### src/rtl/alu_issue_queue_pkg.sv
// rtl/alu_issue_queue_pkg.sv - opcode constants, legal-opcode test and command struct
package alu_pkg;

  localparam logic [4:0] OP_AND  = 5'b00000;
  localparam logic [4:0] OP_OR   = 5'b00001;
  localparam logic [4:0] OP_ADD  = 5'b00010;
  localparam logic [4:0] OP_SUB  = 5'b01110;
  localparam logic [4:0] OP_SLT  = 5'b01111;
  localparam logic [4:0] OP_NOR  = 5'b11000;
  localparam logic [4:0] OP_NAND = 5'b11001;

  typedef struct packed {
    logic [4:0]  op;
    logic [31:0] a;
    logic [31:0] b;
  } cmd_t;

  function automatic logic op_legal(input logic [4:0] op);
    case (op)
      OP_AND, OP_OR, OP_ADD, OP_SUB, OP_SLT, OP_NOR, OP_NAND: op_legal = 1'b1;
      default: op_legal = 1'b0;
    endcase
  endfunction

endpackage

### src/rtl/alu_issue_queue_if.sv
// rtl/alu_issue_queue_if.sv - command, ALU and result signal bundle of the issue queue
interface alu_issue_queue_if #(
  parameter int CNT_W = 8
);
  logic             cmd_valid;
  logic             cmd_ready;
  logic [4:0]       cmd_op;
  logic [31:0]      cmd_a;
  logic [31:0]      cmd_b;
  logic [31:0]      alu_a;
  logic [31:0]      alu_b;
  logic [4:0]       alu_op;
  logic [31:0]      alu_s;
  logic             alu_eq;
  logic             alu_ovf;
  logic             res_valid;
  logic             res_ready;
  logic [31:0]      res_s;
  logic             res_eq;
  logic             res_ovf;
  logic             res_err;
  logic [CNT_W-1:0] ovf_count;

  modport master (
    output cmd_valid, cmd_op, cmd_a, cmd_b, alu_s, alu_eq, alu_ovf, res_ready,
    input  cmd_ready, alu_a, alu_b, alu_op, res_valid, res_s, res_eq, res_ovf, res_err, ovf_count
  );

  modport slave (
    input  cmd_valid, cmd_op, cmd_a, cmd_b, alu_s, alu_eq, alu_ovf, res_ready,
    output cmd_ready, alu_a, alu_b, alu_op, res_valid, res_s, res_eq, res_ovf, res_err, ovf_count
  );
endinterface

### src/rtl/alu_issue_queue_cmd_fifo.sv
// rtl/alu_issue_queue_cmd_fifo.sv - DEPTH-entry synchronous command FIFO with registered full/empty
module alu_cmd_fifo
  import alu_pkg::*;
#(
  parameter int DEPTH = 4
) (
  input  logic clk,
  input  logic rst_n,
  input  logic push,
  input  cmd_t wdata,
  input  logic pop,
  output cmd_t rdata,
  output logic full,
  output logic empty
);
  localparam int AW = $clog2(DEPTH);
  localparam logic [AW:0] FULL_CNT = (AW + 1)'(DEPTH);

  cmd_t          mem [DEPTH];
  logic [AW-1:0] wr_ptr;
  logic [AW-1:0] rd_ptr;
  logic [AW:0]   count;
  logic [AW:0]   count_nxt;
  logic          do_push;
  logic          do_pop;

  assign do_push = push & ~full;
  assign do_pop  = pop & ~empty;
  assign rdata   = mem[rd_ptr];

  always_comb begin
    count_nxt = count;
    case ({do_push, do_pop})
      2'b10:   count_nxt = count + 1'b1;
      2'b01:   count_nxt = count - 1'b1;
      default: count_nxt = count;
    endcase
  end

  // Flags are computed from the next count so they stay registered yet exact.
  always_ff @(posedge clk) begin
    if (!rst_n) begin
      wr_ptr <= '0;
      rd_ptr <= '0;
      count  <= '0;
      full   <= 1'b0;
      empty  <= 1'b1;
    end else begin
      if (do_push) wr_ptr <= wr_ptr + 1'b1;
      if (do_pop)  rd_ptr <= rd_ptr + 1'b1;
      count <= count_nxt;
      full  <= (count_nxt == FULL_CNT);
      empty <= (count_nxt == '0);
    end
  end

  always_ff @(posedge clk) begin
    if (do_push) mem[wr_ptr] <= wdata;
  end

endmodule

### src/rtl/alu_issue_queue.sv
// rtl/alu_issue_queue.sv - command FIFO, issue register and result capture in front of the ALU
// Optional ALU_OPCODE_CHECK_EN: illegal opcodes are kept off the ALU and returned with res_err=1.
module alu_issue_queue
  import alu_pkg::*;
#(
  parameter int DEPTH = 4,
  parameter int CNT_W = 8
) (
  input logic              clk,
  input logic              rst_n,
  alu_issue_queue_if.slave bus
);
  cmd_t             push_cmd;
  cmd_t             head;
  logic             fifo_full;
  logic             fifo_empty;
  logic             issue_adv;
  logic             pop;
  logic             head_ok;
  logic             slot_err;
  logic             iss_valid;
  logic [31:0]      alu_a_q;
  logic [31:0]      alu_b_q;
  logic [4:0]       alu_op_q;
  logic             res_valid_q;
  logic [31:0]      res_s_q;
  logic             res_eq_q;
  logic             res_ovf_q;
  logic             res_err_q;
  logic [CNT_W-1:0] ovf_cnt;

  assign push_cmd  = '{op: bus.cmd_op, a: bus.cmd_a, b: bus.cmd_b};
  assign issue_adv = ~res_valid_q | bus.res_ready;
  assign pop       = issue_adv & ~fifo_empty;

  alu_cmd_fifo #(.DEPTH(DEPTH)) u_fifo (
    .clk   (clk),
    .rst_n (rst_n),
    .push  (bus.cmd_valid),
    .wdata (push_cmd),
    .pop   (pop),
    .rdata (head),
    .full  (fifo_full),
    .empty (fifo_empty)
  );

`ifdef ALU_OPCODE_CHECK_EN
  logic iss_err;

  assign head_ok  = op_legal(head.op);
  assign slot_err = iss_err;

  always_ff @(posedge clk) begin
    if (!rst_n)   iss_err <= 1'b0;
    else if (pop) iss_err <= ~head_ok;
  end
`else
  assign head_ok  = 1'b1;
  assign slot_err = 1'b0;
`endif

  // An illegal slot leaves alu_* untouched so the ALU never sees its operands.
  always_ff @(posedge clk) begin
    if (!rst_n) begin
      iss_valid <= 1'b0;
      alu_a_q   <= '0;
      alu_b_q   <= '0;
      alu_op_q  <= '0;
    end else if (issue_adv) begin
      iss_valid <= ~fifo_empty;
      if (pop && head_ok) begin
        alu_a_q  <= head.a;
        alu_b_q  <= head.b;
        alu_op_q <= head.op;
      end
    end
  end

  always_ff @(posedge clk) begin
    if (!rst_n) begin
      res_valid_q <= 1'b0;
      res_s_q     <= '0;
      res_eq_q    <= 1'b0;
      res_ovf_q   <= 1'b0;
      res_err_q   <= 1'b0;
    end else if (issue_adv && iss_valid) begin
      res_valid_q <= 1'b1;
      res_s_q     <= slot_err ? '0   : bus.alu_s;
      res_eq_q    <= slot_err ? 1'b0 : bus.alu_eq;
      res_ovf_q   <= slot_err ? 1'b0 : bus.alu_ovf;
      res_err_q   <= slot_err;
    end else if (bus.res_ready) begin
      res_valid_q <= 1'b0;
    end
  end

  always_ff @(posedge clk) begin
    if (!rst_n) begin
      ovf_cnt <= '0;
    end else if (res_valid_q && bus.res_ready && res_ovf_q && !(&ovf_cnt)) begin
      ovf_cnt <= ovf_cnt + 1'b1;
    end
  end

  assign bus.cmd_ready = ~fifo_full;
  assign bus.alu_a     = alu_a_q;
  assign bus.alu_b     = alu_b_q;
  assign bus.alu_op    = alu_op_q;
  assign bus.res_valid = res_valid_q;
  assign bus.res_s     = res_s_q;
  assign bus.res_eq    = res_eq_q;
  assign bus.res_ovf   = res_ovf_q;
  assign bus.res_err   = res_err_q;
  assign bus.ovf_count = ovf_cnt;

endmodule
### src/flat_wrapper.sv
// flat-port wrapper written by rule: the top's interface ports become plain ports
module alu_issue_queue_flat import alu_pkg::*;
#(
  parameter int DEPTH = 4,
  parameter int CNT_W = 8
)
  (clk, rst_n, bus_cmd_valid, bus_cmd_op, bus_cmd_a, bus_cmd_b, bus_alu_s, bus_alu_eq, bus_alu_ovf, bus_res_ready, bus_cmd_ready, bus_alu_a, bus_alu_b, bus_alu_op, bus_res_valid, bus_res_s, bus_res_eq, bus_res_ovf, bus_res_err, bus_ovf_count);
  alu_issue_queue_if #(.CNT_W(CNT_W)) bus_i ();
  input logic clk;
  input logic rst_n;
  input wire logic [$bits(bus_i.cmd_valid)-1:0] bus_cmd_valid;
  input wire logic [$bits(bus_i.cmd_op)-1:0] bus_cmd_op;
  input wire logic [$bits(bus_i.cmd_a)-1:0] bus_cmd_a;
  input wire logic [$bits(bus_i.cmd_b)-1:0] bus_cmd_b;
  input wire logic [$bits(bus_i.alu_s)-1:0] bus_alu_s;
  input wire logic [$bits(bus_i.alu_eq)-1:0] bus_alu_eq;
  input wire logic [$bits(bus_i.alu_ovf)-1:0] bus_alu_ovf;
  input wire logic [$bits(bus_i.res_ready)-1:0] bus_res_ready;
  output wire logic [$bits(bus_i.cmd_ready)-1:0] bus_cmd_ready;
  output wire logic [$bits(bus_i.alu_a)-1:0] bus_alu_a;
  output wire logic [$bits(bus_i.alu_b)-1:0] bus_alu_b;
  output wire logic [$bits(bus_i.alu_op)-1:0] bus_alu_op;
  output wire logic [$bits(bus_i.res_valid)-1:0] bus_res_valid;
  output wire logic [$bits(bus_i.res_s)-1:0] bus_res_s;
  output wire logic [$bits(bus_i.res_eq)-1:0] bus_res_eq;
  output wire logic [$bits(bus_i.res_ovf)-1:0] bus_res_ovf;
  output wire logic [$bits(bus_i.res_err)-1:0] bus_res_err;
  output wire logic [$bits(bus_i.ovf_count)-1:0] bus_ovf_count;
  assign bus_i.cmd_valid = bus_cmd_valid;
  assign bus_i.cmd_op = bus_cmd_op;
  assign bus_i.cmd_a = bus_cmd_a;
  assign bus_i.cmd_b = bus_cmd_b;
  assign bus_i.alu_s = bus_alu_s;
  assign bus_i.alu_eq = bus_alu_eq;
  assign bus_i.alu_ovf = bus_alu_ovf;
  assign bus_i.res_ready = bus_res_ready;
  assign bus_cmd_ready = bus_i.cmd_ready;
  assign bus_alu_a = bus_i.alu_a;
  assign bus_alu_b = bus_i.alu_b;
  assign bus_alu_op = bus_i.alu_op;
  assign bus_res_valid = bus_i.res_valid;
  assign bus_res_s = bus_i.res_s;
  assign bus_res_eq = bus_i.res_eq;
  assign bus_res_ovf = bus_i.res_ovf;
  assign bus_res_err = bus_i.res_err;
  assign bus_ovf_count = bus_i.ovf_count;
  alu_issue_queue #(.DEPTH(DEPTH), .CNT_W(CNT_W)) u_core (.clk(clk), .rst_n(rst_n), .bus(bus_i));
endmodule
### config.mk
export PLATFORM = ihp-sg13g2
export DESIGN_NAME = alu_issue_queue_flat
export DESIGN_NICKNAME = d
export VERILOG_FILES = /design/src/rtl/alu_issue_queue_pkg.sv /design/src/rtl/alu_issue_queue_if.sv /design/src/rtl/alu_issue_queue_cmd_fifo.sv /design/src/rtl/alu_issue_queue.sv /design/src/flat_wrapper.sv
export SDC_FILE = /design/constraint.sdc
export NUM_CORES = 1
export LEC_CHECK = 0
export BUFFER_PORTS_ARGS = -buffer_cell sg13g2_buf_4
export CORE_MARGIN = 25
export CORE_UTILIZATION = 59
export CTS_BUF_LIST = sg13g2_buf_4
export DETAILED_ROUTE_END_ITERATION = 16
export GPL_TIMING_DRIVEN = 0
export PLACE_DENSITY = 0.84
export SYNTH_ARGS = -nofsm -noshare
export SYNTH_HDL_FRONTEND = slang
export SYNTH_SLANG_ARGS = --single-unit
### constraint.sdc
create_clock -name clk -period 1.6 [get_ports clk]
set_clock_uncertainty 0.15 [all_clocks]
set_input_delay 0.32 -clock clk [delete_from_list [all_inputs] [get_ports clk]]
set_output_delay 0.32 -clock clk [all_outputs]
set_load 0.1 [all_outputs]
Word-level counts from Yosys, hierarchy flattened
Memories as Yosys holds them, arrays and structs flattened. A register that Yosys moved wholly into a read port is not among the register bits. Index checks and enable logic that the tools add are counted.

Output and inout port bits: 114. Register bits: 53. Bits in latches: 0. Input port bits: 107. Memory bits (writable): 276. Logic and storage cells: 42. ROM bits: 0. Memories kept: 1.

Div/mod/pow operators: 0. Bitwise operators: 7. Shift-type cells: 0. Magnitude comparators: 0. Muxes and demuxes: 5. Equal/unequal tests: 3. Reduce and logical (&&, ||, !) cells: 10. Multiply operators: 0. $add $sub $neg: 5.

Memory list: u_core.u_fifo.mem (depth 4, width 69, rd ports 1, clocked after memory_dff 1, wr ports 1, line alu_issue_queue_cmd_fifo.sv:19) `cmd_t mem [DEPTH];`.

Operators by type and width (count): $add A8 B1 Y8 const B (1); $reduce_and A8 Y1 (1); $pmux W3 S2 (1); $add A2 B1 Y2 const B (2); $logic_and A1 B1 Y1 (4); $mux W1 (4); $add A3 B1 Y3 const B (1); $and A1 B1 Y1 (3); $eq A3 B3 Y1 const B (1); $logic_not A3 Y1 (1); $not A1 Y1 (3); $sub A3 B1 Y3 const B (1); $eq A2 B1 Y1 const B (1); $eq A2 B2 Y1 const B (1); $logic_not A1 Y1 (2); $reduce_and A2 Y1 (1); $reduce_bool A2 Y1 (1); $or A1 B1 Y1 (1).

Longest topological paths before layout
Gate-level depths: netlist (run 1).

Word-level depth: 7. Gate-level depth with buffers: 8. Gate-level depth less buffers: 4.

Modules after synthesis
From an unflattened synthesis (run 1), not the netlist that was laid out.

Cell total of the unflattened synthesis: 1211. Area, all modules: 32363.3 um^2.

By module, submodules not included: alu_cmd_fifo (cells each 734, instances 1, seq. area each 14059.8 um^2, area each 23258.7 um^2); alu_issue_queue (cells each 477, instances 1, seq. area each 5535.7 um^2, area each 9104.7 um^2).

Least setup slack after synthesis (run 1)
No wires, ideal clock.

Path type: register to register. Start point: reg u_core.res_valid_q, in the netlist u_core.bus.res_valid. End point: reg u_core.ovf_cnt[7], in the netlist u_core.bus.ovf_count[7]. Slack: 0.174 ns. Library setup time: 0.117 ns. Path buffers: 1. Data arrival time: 1.159 ns. Period minus slack after synthesis: 1.426 ns. Cell stages (with the launch flop): 6. Data required time: 1.333 ns. Cells stage by stage: dfrbpq_1 > and4_1 > buf_2 > nand3_1 > o21ai_1 > and2_1.

Word-level cells in the longest chain between the ends: 3.

RTL lines: start: declaration (line alu_issue_queue.sv:25) `logic res_valid_q;`; start signal: assignment (line alu_issue_queue.sv:81) `res_valid_q <= 1'b0;`; start signal: assignment (line alu_issue_queue.sv:87) `res_valid_q <= 1'b1;`; start signal: assignment (line alu_issue_queue.sv:93) `res_valid_q <= 1'b0;`; $logic_and A1 B1 Y1 (3 in a row) (line alu_issue_queue.sv:100) `end else if (res_valid_q && bus.res_ready && res_ovf_q && !(&ovf_cnt)) begin`; end signal: assignment (line alu_issue_queue.sv:101) `ovf_cnt <= ovf_cnt + 1'b1;`; end: declaration (line alu_issue_queue.sv:30) `logic [CNT_W-1:0] ovf_cnt;`.

No other way between the ends. A chain may end at the register's enable or synchronous reset.

Worst setup path in the final report (run 1)
Start point: reg u_core.u_fifo.full. End point: mem u_core.u_fifo.mem[0][59] (netlist bit).

Word-level cells in the longest chain between the ends: 4.

RTL lines: start: declaration (line alu_issue_queue_cmd_fifo.sv:13) `output logic full,`; start signal: assignment (line alu_issue_queue_cmd_fifo.sv:52) `full <= (count_nxt == FULL_CNT);`; $not A1 Y1 (line alu_issue_queue_cmd_fifo.sv:27) `assign do_push = push & ~full;`; $and A1 B1 Y1 (line alu_issue_queue_cmd_fifo.sv:27); $mux W1 (line alu_issue_queue_cmd_fifo.sv:58) `if (do_push) mem[wr_ptr] <= wdata;`; $mux W1 (not written as such) (line alu_issue_queue_cmd_fifo.sv:58); end: declaration (line alu_issue_queue_cmd_fifo.sv:19).

No other way between the ends.

==> results.cfg, run 1 <==
[setup_path]
crit_path_frequent_cell = buf_8
r2r_setup_slack_ns = 0.10
critPathLaunchType = flop
cp.arrival_ns = 1.66
worstSetupEndpointType = flop
worstPathRequired_ns = 1.76
crit_fanout = 8
crit_chain = nand2b_2 -> nor3_2 -> buf_8 -> buf_8 -> buf_4 -> buf_8 -> buf_4 -> mux2_1
slowest_stage = dfrbpq_1
critical_path_class = flop to flop
slowest_delay_ns = 0.21
crit_buf_inv = 5
crit_family = buffers and inverters

[detailed_routing]
wl_per_cell_um = 30.9
drtIter0Drc = 554
postRouteWirelength_um = 64900
num_vias = 11600
via_per_inst = 5.51
dr.pass1.iters = 4
drt_drc_violations_left = 0
ant_nets = 0

[timing]
finalCriticalPeriod_ns = 1.50
finalSetupViolCount = 0
rsz0062_at_grt = false
fmax_ghz = 0.667
drv_slew = 0
drv_fanout = 1
hold_viol_final = 0
maxSlewHeadroom_pct = 87.4
post-route-period-util_pct = 93.7
worst_pin_slew_ns = 0.315

[pwr]
p_leak_nw = 1070
p_per_area_nw_per_um2 = 837
peakVddDrop_uv = 10300

[logic_synthesis]
synth.avg_cell_area_um2 = 27.0
netlist_area_um2 = 31800
synth_commonest_cells = 398 x dfrbpq_1, 261 x mux2_1, 75 x and2_1
synthesis.instances = 1177
yosysUniqueCellTypes = 37
synthTopCellsByArea = dfrbpq_1 61%, mux2_1 15%, mux4_1 8.3%
synth.most_common_cell = dfrbpq_1
yosysWarnings = 1
synth_seq_area_share_pct = 61.3
ys_ff_latch = 398
yosysTopAreaCell = dfrbpq_1
synth_flop_cell = dfrbpq_1
synth_top_area_share_pct = 61.3

[clocking]
cts_made_buffers = 84
clock_path_buffers = 3
clk_pin_slew_ns = 0.04
tritoncts = built
cts.sinks = 398
cts_root_buf = buf_4
clk_latency_ns = 0.43
htreeDepth = 4

[die]
nWellTaps = 0
start_util_pct = 59.7
die_area_um2 = 79700
num_rows = 61
coreArea_um2 = 53300
ios = 221
fp.dieW_um = 282
die_h_um = 282

[status]
violations = max-fanout violations
status = finished with violations

[min_path]
worstHoldPathType = input port to flop

[cells_and_area]
fin_nets = 2165
fillCellCount = 1922
antenna_cells = 0
regArea_um2 = 19500
multi_input_area_um2 = 11000
finalNonFillerCells = 2101
drive_above_1_share_pct = 20.8
syn_to_final_growth_pct = 31.6
final_core_util_pct = 78.5

[grt]
grt_usage_pct = 10.6
antenna_found_initial = 0
grt-ovfl-total = 0
grt_pass1_vias = 12900
grt_pass1_wl_um = 98700
grt_max_degree = 17

[place]
io_buffers = 219
dp_hpwl_um = 48600
placed_cells = 1866
routabilityCongestion = 0.525

[job]
max_cap_violations = 0
[flip-flops by register name, indices dropped and copies added, names as in the netlist]
name and count:
u_core.bus.res_eq 1, u_core.u_fifo.empty 1, u_core.u_fifo.rd_ptr 2, u_core.iss_valid 1, u_core.u_fifo.full 1, u_core.bus.alu_op 5
u_core.bus.res_ovf 1, u_core.bus.ovf_count 8, u_core.bus.res_valid 1, u_core.bus.res_s 32, u_core.u_fifo.wr_ptr 2, u_core.bus.alu_b 32
u_core.bus.alu_a 32, u_core.u_fifo.mem 276, u_core.u_fifo.count 3
[tightest hold or removal path: stages]
cell and delay [ns]:
buf_4 0.08, nor2b_2 0.06, o21ai_1 0.09, inv_1 0.03
[kinds of logic (layout without fill, tap and decap cells)]
kind of cell	count (synthesis)	after routing	share of synthesized area, %
flip-flops	398	398	61.3
other	2	399	0.0456
XOR/XNOR	5	5	0.228
multiplexers	348	348	24.3
AND/OR/NAND/NOR	197	197	5.54
AO/OA/AOI/OAI	130	130	4.54
buffers and inverters	97	624	4.13
[layout make-up]
cell class,count,area share [%]
clock buffer,97,3.36
buffer,88,3.16
inverter,9,0.121
multi-input combinational,680,26.3
sequential,398,46.5
timing repair buffer,398,13.2
clock inverter,32,0.442
tie,399,6.91
[through the flow]
stage / setup slack (ns) / setup TNS [ns] / power, mW / hold WS [ns] / cell area [µm²]
after floorplan: 0.174 / 0 / 27.3 / 0.148 / 34700
after global placement: 0.102 / 0 / 29.7 / 0.140 / 37900
after detailed placement: -0.591 / -54.75 / 30.3 / 0.141 / 38400
after CTS: 0.00205 / 0 / 35.1 / 0.00103 / 41800
after global routing: 0.000172 / 0 / 36.4 / 0.00790 / 41900
final: 0.101 / 0 / 35.1 / 0.0456 / 41900
[what timing repair did]
item                                    CTS  global route
resized for setup                        31            10
endpoints found under the setup margin  116            69
hold buffers                            104             1
endpoints found under the hold margin   312             2
setup buffers                             0             1
[worst paths after layout]
kind	startpoint	endpoint	cells past startpoint
setup / recovery	u_core.u_fifo.full	u_core.u_fifo.mem[0][59]	8
hold reg to reg	u_core.bus.res_s[0]	u_core.bus.res_s[0]	2
hold / removal	bus_res_ready	u_core.bus.res_valid	4
setup reg to reg	u_core.u_fifo.full	u_core.u_fifo.mem[0][59]	8
[placed cells by master, fill, tap and decap left out, types with 4 or more instances in the layout]
cell type and instances:
dfrbpq_1 398, tiehi 398, buf_4 333, mux2_1 261
dlygate4sd3_1 105, and2_1 75, buf_1 73, mux4_1 69
a21o_1 69, a21oi_1 45, buf_2 41, nand3_1 41
nand2_1 40, inv_1 36, buf_8 27, mux2_2 18
nor2_1 14, o21ai_1 10, a22oi_1 5, inv_2 4
xnor2_1 4, buf_16 4
[layer usage]
| metal | wire (µm) | global-route usage, % | share of wire [%] |
|---|---|---|---|
| Metal5 | 1 | 0 | 0.0015 |
| Metal2 | 36200 | 27.0 | 56 |
| Metal4 | 1070 | 0.207 | 1.6 |
| Metal3 | 27600 | 16.2 | 43 |
[power breakdown]
| part | switching (mW) | internal [mW] |
|---|---|---|
| Sequential | 1.43 | 18.7 |
| Combinational | 5.15 | 5.06 |
| Clock | 2.43 | 2.29 |
| Total | 9.01 | 26.1 |
Power figures use the tool's default switching activity.
==> run 2, diff against run 1 <==
ABC_AREA = 1   (was unset)
PLACE_DENSITY = 0.83   (was 0.84)
==> results.cfg, run 2 <==
[place]
routabilityCongestion = 0.581
io_buffers = 218
dp_hpwl_um = 63200
placed_cells = 2591

[timing]
finalSetupViolCount = 0
fmax_ghz = 0.635
hold_ws_ns = 0.0389
post-route-period-util_pct = 98.4
hold_viol_final = 0
drv_slew = 0
finalCriticalPeriod_ns = 1.57
maxSlewHeadroom_pct = 88.3
worst_pin_slew_ns = 0.294
setup_tns_ns = 0
drv_fanout = 1

[setup_path]
critPathLaunchType = flop
crit_family = buffers and inverters
worstSetupEndpointType = flop
critical_path_class = flop to flop
crit_buf_inv = 5
cp.arrival_ns = 1.74
slowest_delay_ns = 0.20
crit_chain = buf_2 -> inv_2 -> buf_2 -> buf_1 -> buf_4 -> a21oi_1 -> a22oi_1 -> a21oi_1
crit_fanout = 8
worstPathRequired_ns = 1.76
slowest_stage = a22oi_1

[cells_and_area]
final_cell_mix = 398 x dfrbpq_1, 398 x tiehi, 382 x o21ai_1, 365 x buf_4, 291 x nand2_1
finalNonFillerCells = 2834
fin_nets = 2893
regMostFlops = u_core.u_fifo.mem
fillCellCount = 2080
drive_above_1_share_pct = 18.0
syn_to_final_growth_pct = 32.6
largest_reg_flops = 276
antenna_cells = 0

[clocking]
cts_made_buffers = 84
htreeDepth = 4
cts_root_buf = buf_4
clk_latency_ns = 0.44
cts.sinks = 398
tritoncts = built
clock_path_buffers = 3
clk_pin_slew_ns = 0.05

[detailed_routing]
ant_nets = 0
drt_drc_violations_left = 0
wl_per_cell_um = 29.8
dr.pass1.iters = 5
drtIter0Drc = 1265
postRouteWirelength_um = 84400
via_per_inst = 5.83
num_vias = 16500

[logic_synthesis]
synth_seq_area_share_pct = 60.0
yosysTopAreaCell = dfrbpq_1
synth_commonest_cells = 398 x dfrbpq_1, 382 x o21ai_1, 292 x nand2_1
ys_ff_latch = 398
synth.most_common_cell = dfrbpq_1
synth-simple-area-share_pct = 9.75
synthTopCellsByArea = dfrbpq_1 60%, o21ai_1 11%, nand2_1 6.5%
synth_xor_area_share_pct = 0.0893
synth_flop_cell = dfrbpq_1
muxShareOfSynthArea_pct = 3.85
synth_top_area_share_pct = 60.0
synth.avg_cell_area_um2 = 17.6
synthesis.instances = 1844
yosysUniqueCellTypes = 27
netlist_area_um2 = 32500
yosysWarnings = 1
synth_compound_area_share_pct = 18.1
synth_comb_area_leader = compound AO/OA/AOI/OAI gates

[grt]
grt_max_degree = 17
grt_pass1_vias = 16400
antenna_found_initial = 0
grt-ovfl-total = 0
grt_pass1_wl_um = 125000
grt_usage_pct = 13.4

[die]
num_rows = 61
nWellTaps = 0
start_util_pct = 60.2
ios = 221
die_area_um2 = 81100
fp.dieW_um = 285
coreArea_um2 = 54000
die_h_um = 285

[pwr]
p_per_area_nw_per_um2 = 874
p_leak_nw = 1010
peakVddDrop_uv = 13300

[job]
max_cap_violations = 0

[status]
status = finished with violations
violations = max-fanout violations

[min_path]
worstHoldPathType = input port to flop
run 2: changes by cell type after synthesis, sizes merged, moves of 32 or more:
cell	delta
a21o	-68
a21oi	+139
a22oi	+64
and2	-75
buf	+49
inv	+186
mux2	-210
mux4	-69
nand2	+262
nand2b	+65
nand3	-32
o21ai	+372
run 2: cells by family after synthesis:
kind of cell,after synthesis
flops,398
simple gates,405
mux,69
xor+xnor,2
buf+inv,332
other cells,2
compound gates,636
run 2: routing by layer:
metal,up-vias,wire (µm),GRT usage [%]
Metal1,7998,-,-
Metal2,7799,42900,33.8
Metal3,709,35900,20.4
Metal4,14,5380,0.724
Metal5,-,232,0
run 2: stage by stage:
stage / setup WS [ns] / util (%) / power (mW) / cell area, µm²
floorplan: 0.210 / - / 28.3 / 35400
global placement: 0.130 / 71.4 / 31.4 / 38600
detailed placement: -0.426 / 73.2 / 32.4 / 39500
CTS: 0.00141 / 79.5 / 37.2 / 42900
global route: -0.0106 / 79.8 / 39.1 / 43100
finish: 0.0254 / 79.8 / 37.6 / 43100
run 2: worst min-delay path: stages:
cell and delay (ns):
buf_2 0.09, buf_1 0.10, o21ai_1 0.05, a21oi_1 0.03
run 2: where the power goes:
part,total (mW),switching (mW),internal (mW)
Clock,4.80,2.50,2.30
Combinational,12.3,8.02,4.27
Sequential,20.6,1.45,19.1
Total,37.6,12.0,25.7
run 2: repair_timing:
action | in CTS | in global routing
setup buffers | 0 | 4
hold buffers | 105 | 0
pin swaps | 0 | 2
gates cloned | 0 | 0
gates resized for setup | 35 | 50
hold endpoints to repair | 307 | 0
endpoints found under the setup margin | 145 | 215
run 2: layout make-up:
cell class / count / area (µm²) / area share, %
repair buffers: 459 / 6070 / 14.1
flip-flops and latches: 398 / 19500 / 45.2
clock buffers: 97 / 1410 / 3.27
plain buffers: 137 / 1580 / 3.68
inverters: 195 / 1070 / 2.49
tie cells: 399 / 2900 / 6.72
multi-input cells: 1112 / 10400 / 24.0
clock inverters: 37 / 216 / 0.501
run 2: worst paths after layout:
check	cells past startpoint	end	slack [ns]	start
setup reg to reg	8	u_core.bus.alu_a[30]	0.03	u_core.u_fifo.rd_ptr[0]
setup / recovery	8	u_core.bus.alu_a[30]	0.03	u_core.u_fifo.rd_ptr[0]
hold / removal	4	u_core.bus.alu_a[2]	0.04	rst_n
hold reg to reg	2	u_core.u_fifo.mem[3][1]	0.14	u_core.u_fifo.mem[3][1]
==> run 3, diff against run 2 <==
GPL_TIMING_DRIVEN = unset   (was 0)
==> results.cfg, run 3 (same netlist as run 2, synthesis figures left out) <==
[timing]
setup_tns_ns = 0
worst_pin_slew_ns = 0.205
drv_slew = 0
rsz0062_at_grt = false
maxSlewHeadroom_pct = 91.8
fmax_ghz = 0.668
finalSetupViolCount = 0
finalCriticalPeriod_ns = 1.50
drv_fanout = 1
post-route-period-util_pct = 93.5
hold_viol_final = 0

[clocking]
tritoncts = built
clk_pin_slew_ns = 0.05
cts_root_buf = buf_4
cts.sinks = 398
cts_setup_buffers = 0
htreeDepth = 4
ctsResizeCount = 0
clk_latency_ns = 0.44
holdBufCountCts = 103
clock_path_buffers = 3
cts_made_buffers = 83

[pwr]
p_per_area_nw_per_um2 = 865
p_leak_nw = 1030
clkPwrFrac_pct = 13.0
switching_share_pct = 30.7
power_switching_mw = 11.3
seq_power_share_pct = 55.9
internal_power_mw = 25.6
p_total_mw = 36.9
peakVddDrop_uv = 13800
comb_power_share_pct = 31.1

[status]
violations = max-fanout violations
status = finished with violations

[cells_and_area]
final_core_util_pct = 78.9
antenna_cells = 0
drive_above_1_share_pct = 15.1
final_cell_mix = 398 x dfrbpq_1, 398 x tiehi, 382 x o21ai_1, 336 x buf_4, 292 x nand2_1
fillCellCount = 2125
multi_input_area_um2 = 10300
fin_nets = 2873
largest_reg_flops = 276
syn_to_final_growth_pct = 31.1
regMostFlops = u_core.u_fifo.mem
regArea_um2 = 19500

[setup_path]
cp.arrival_ns = 1.63
crit_fanout = 6
critical_path_class = input port to flop
worstPathRequired_ns = 1.74
reg2regPathDepth = 8
worstSetupEndpointType = flop
critPathLaunchType = input port

[place]
io_buffers = 219
routabilityCongestion = 0.580
dp_hpwl_um = 51300

[detailed_routing]
via_per_inst = 5.51
dr_wl_metal4_um = 2900
wl_per_cell_um = 24.8
drtIter0Drc = 1043
num_vias = 15500
top_layer = Metal5
metal3_length_um = 28600
wl_metal2_um = 38500
dr.pass1.iters = 4
drt_drc_violations_left = 0
postRouteWirelength_um = 69900
ant_nets = 0

[die]
fp.dieW_um = 285
num_rows = 61
ios = 221
nWellTaps = 0
coreArea_um2 = 54000
die_area_um2 = 81100
start_util_pct = 60.2
die_h_um = 285

[grt]
antenna_found_initial = 0
grt_usage_pct = 11.2
grt_pass1_vias = 15500
grt_pass1_wl_um = 108000
grt_max_degree = 17
grt-ovfl-total = 0

[min_path]
hold_depth = 5
worstHoldPathType = input port to flop

[job]
max_cap_violations = 0
## run 3: changes by cell type in the layout (fill, tap and decap cells not counted), moves of 3 or more
| cell | change |
|---|---|
| inv_2 | +3 |
| buf_1 | +66 |
| buf_2 | -54 |
| buf_4 | -29 |
## run 3: cell type report
cell class,count,area share (%)
Clock inverter,41,0.570
Timing Repair Buffer,577,16.8
Tie cell,399,6.79
Sequential cell,398,45.7
Clock buffer,97,3.30
Inverter,195,2.52
Multi-Input combinational cell,1112,24.3
## run 3: through the flow
step	worst slack (ns)	std cells	area, µm²	hold WS (ns)
floorplan	0.210	2241	35400	0.114
global placement	0.173	2574	39200	0.123
detailed placement	0.00647	2576	39300	0.128
CTS	0.173	2817	42600	0.000819
global route	0.0332	2819	42600	0.0246
finish	0.104	2819	42600	0.0660
## run 3: final timing paths
check,end,slack [ns],startpoint
worst max-delay path,u_core.bus.alu_a[4],0.10,bus_res_ready
worst min-delay path,u_core.u_fifo.wr_ptr[0],0.07,bus_cmd_valid
worst max register to register,u_core.u_fifo.mem[0][35],0.20,u_core.u_fifo.full
worst min register to register,u_core.u_fifo.mem[3][9],0.14,u_core.u_fifo.mem[3][9]
## run 3: power groups by stage
| stage | clock network (mW) | logic [mW] | registers (mW) |
|---|---|---|---|
| after detailed placement | 0 | 11.2 | 20.7 |
| after floorplan | 0 | 5.03 | 23.3 |
| final | 4.79 | 11.5 | 20.6 |
| after CTS | 4.77 | 11.4 | 20.6 |
| after global placement | 0 | 10.8 | 20.6 |
| after global routing | 5.24 | 12.4 | 20.9 |
## run 3: per-layer routing
metal   up-vias  track usage (%)
Metal1     7963                -
Metal2     7098             29.5
Metal3      456             16.1
Metal4        2            0.391
Metal5        -                0
## run 3: critical path, stage by stage
cell	delay, ns
dlygate4sd3_1	0.38
buf_4	0.11
inv_4	0.03
a21oi_1	0.12
buf_4	0.18
buf_2	0.13
buf_1	0.15
o21ai_1	0.08
a21oi_1	0.14
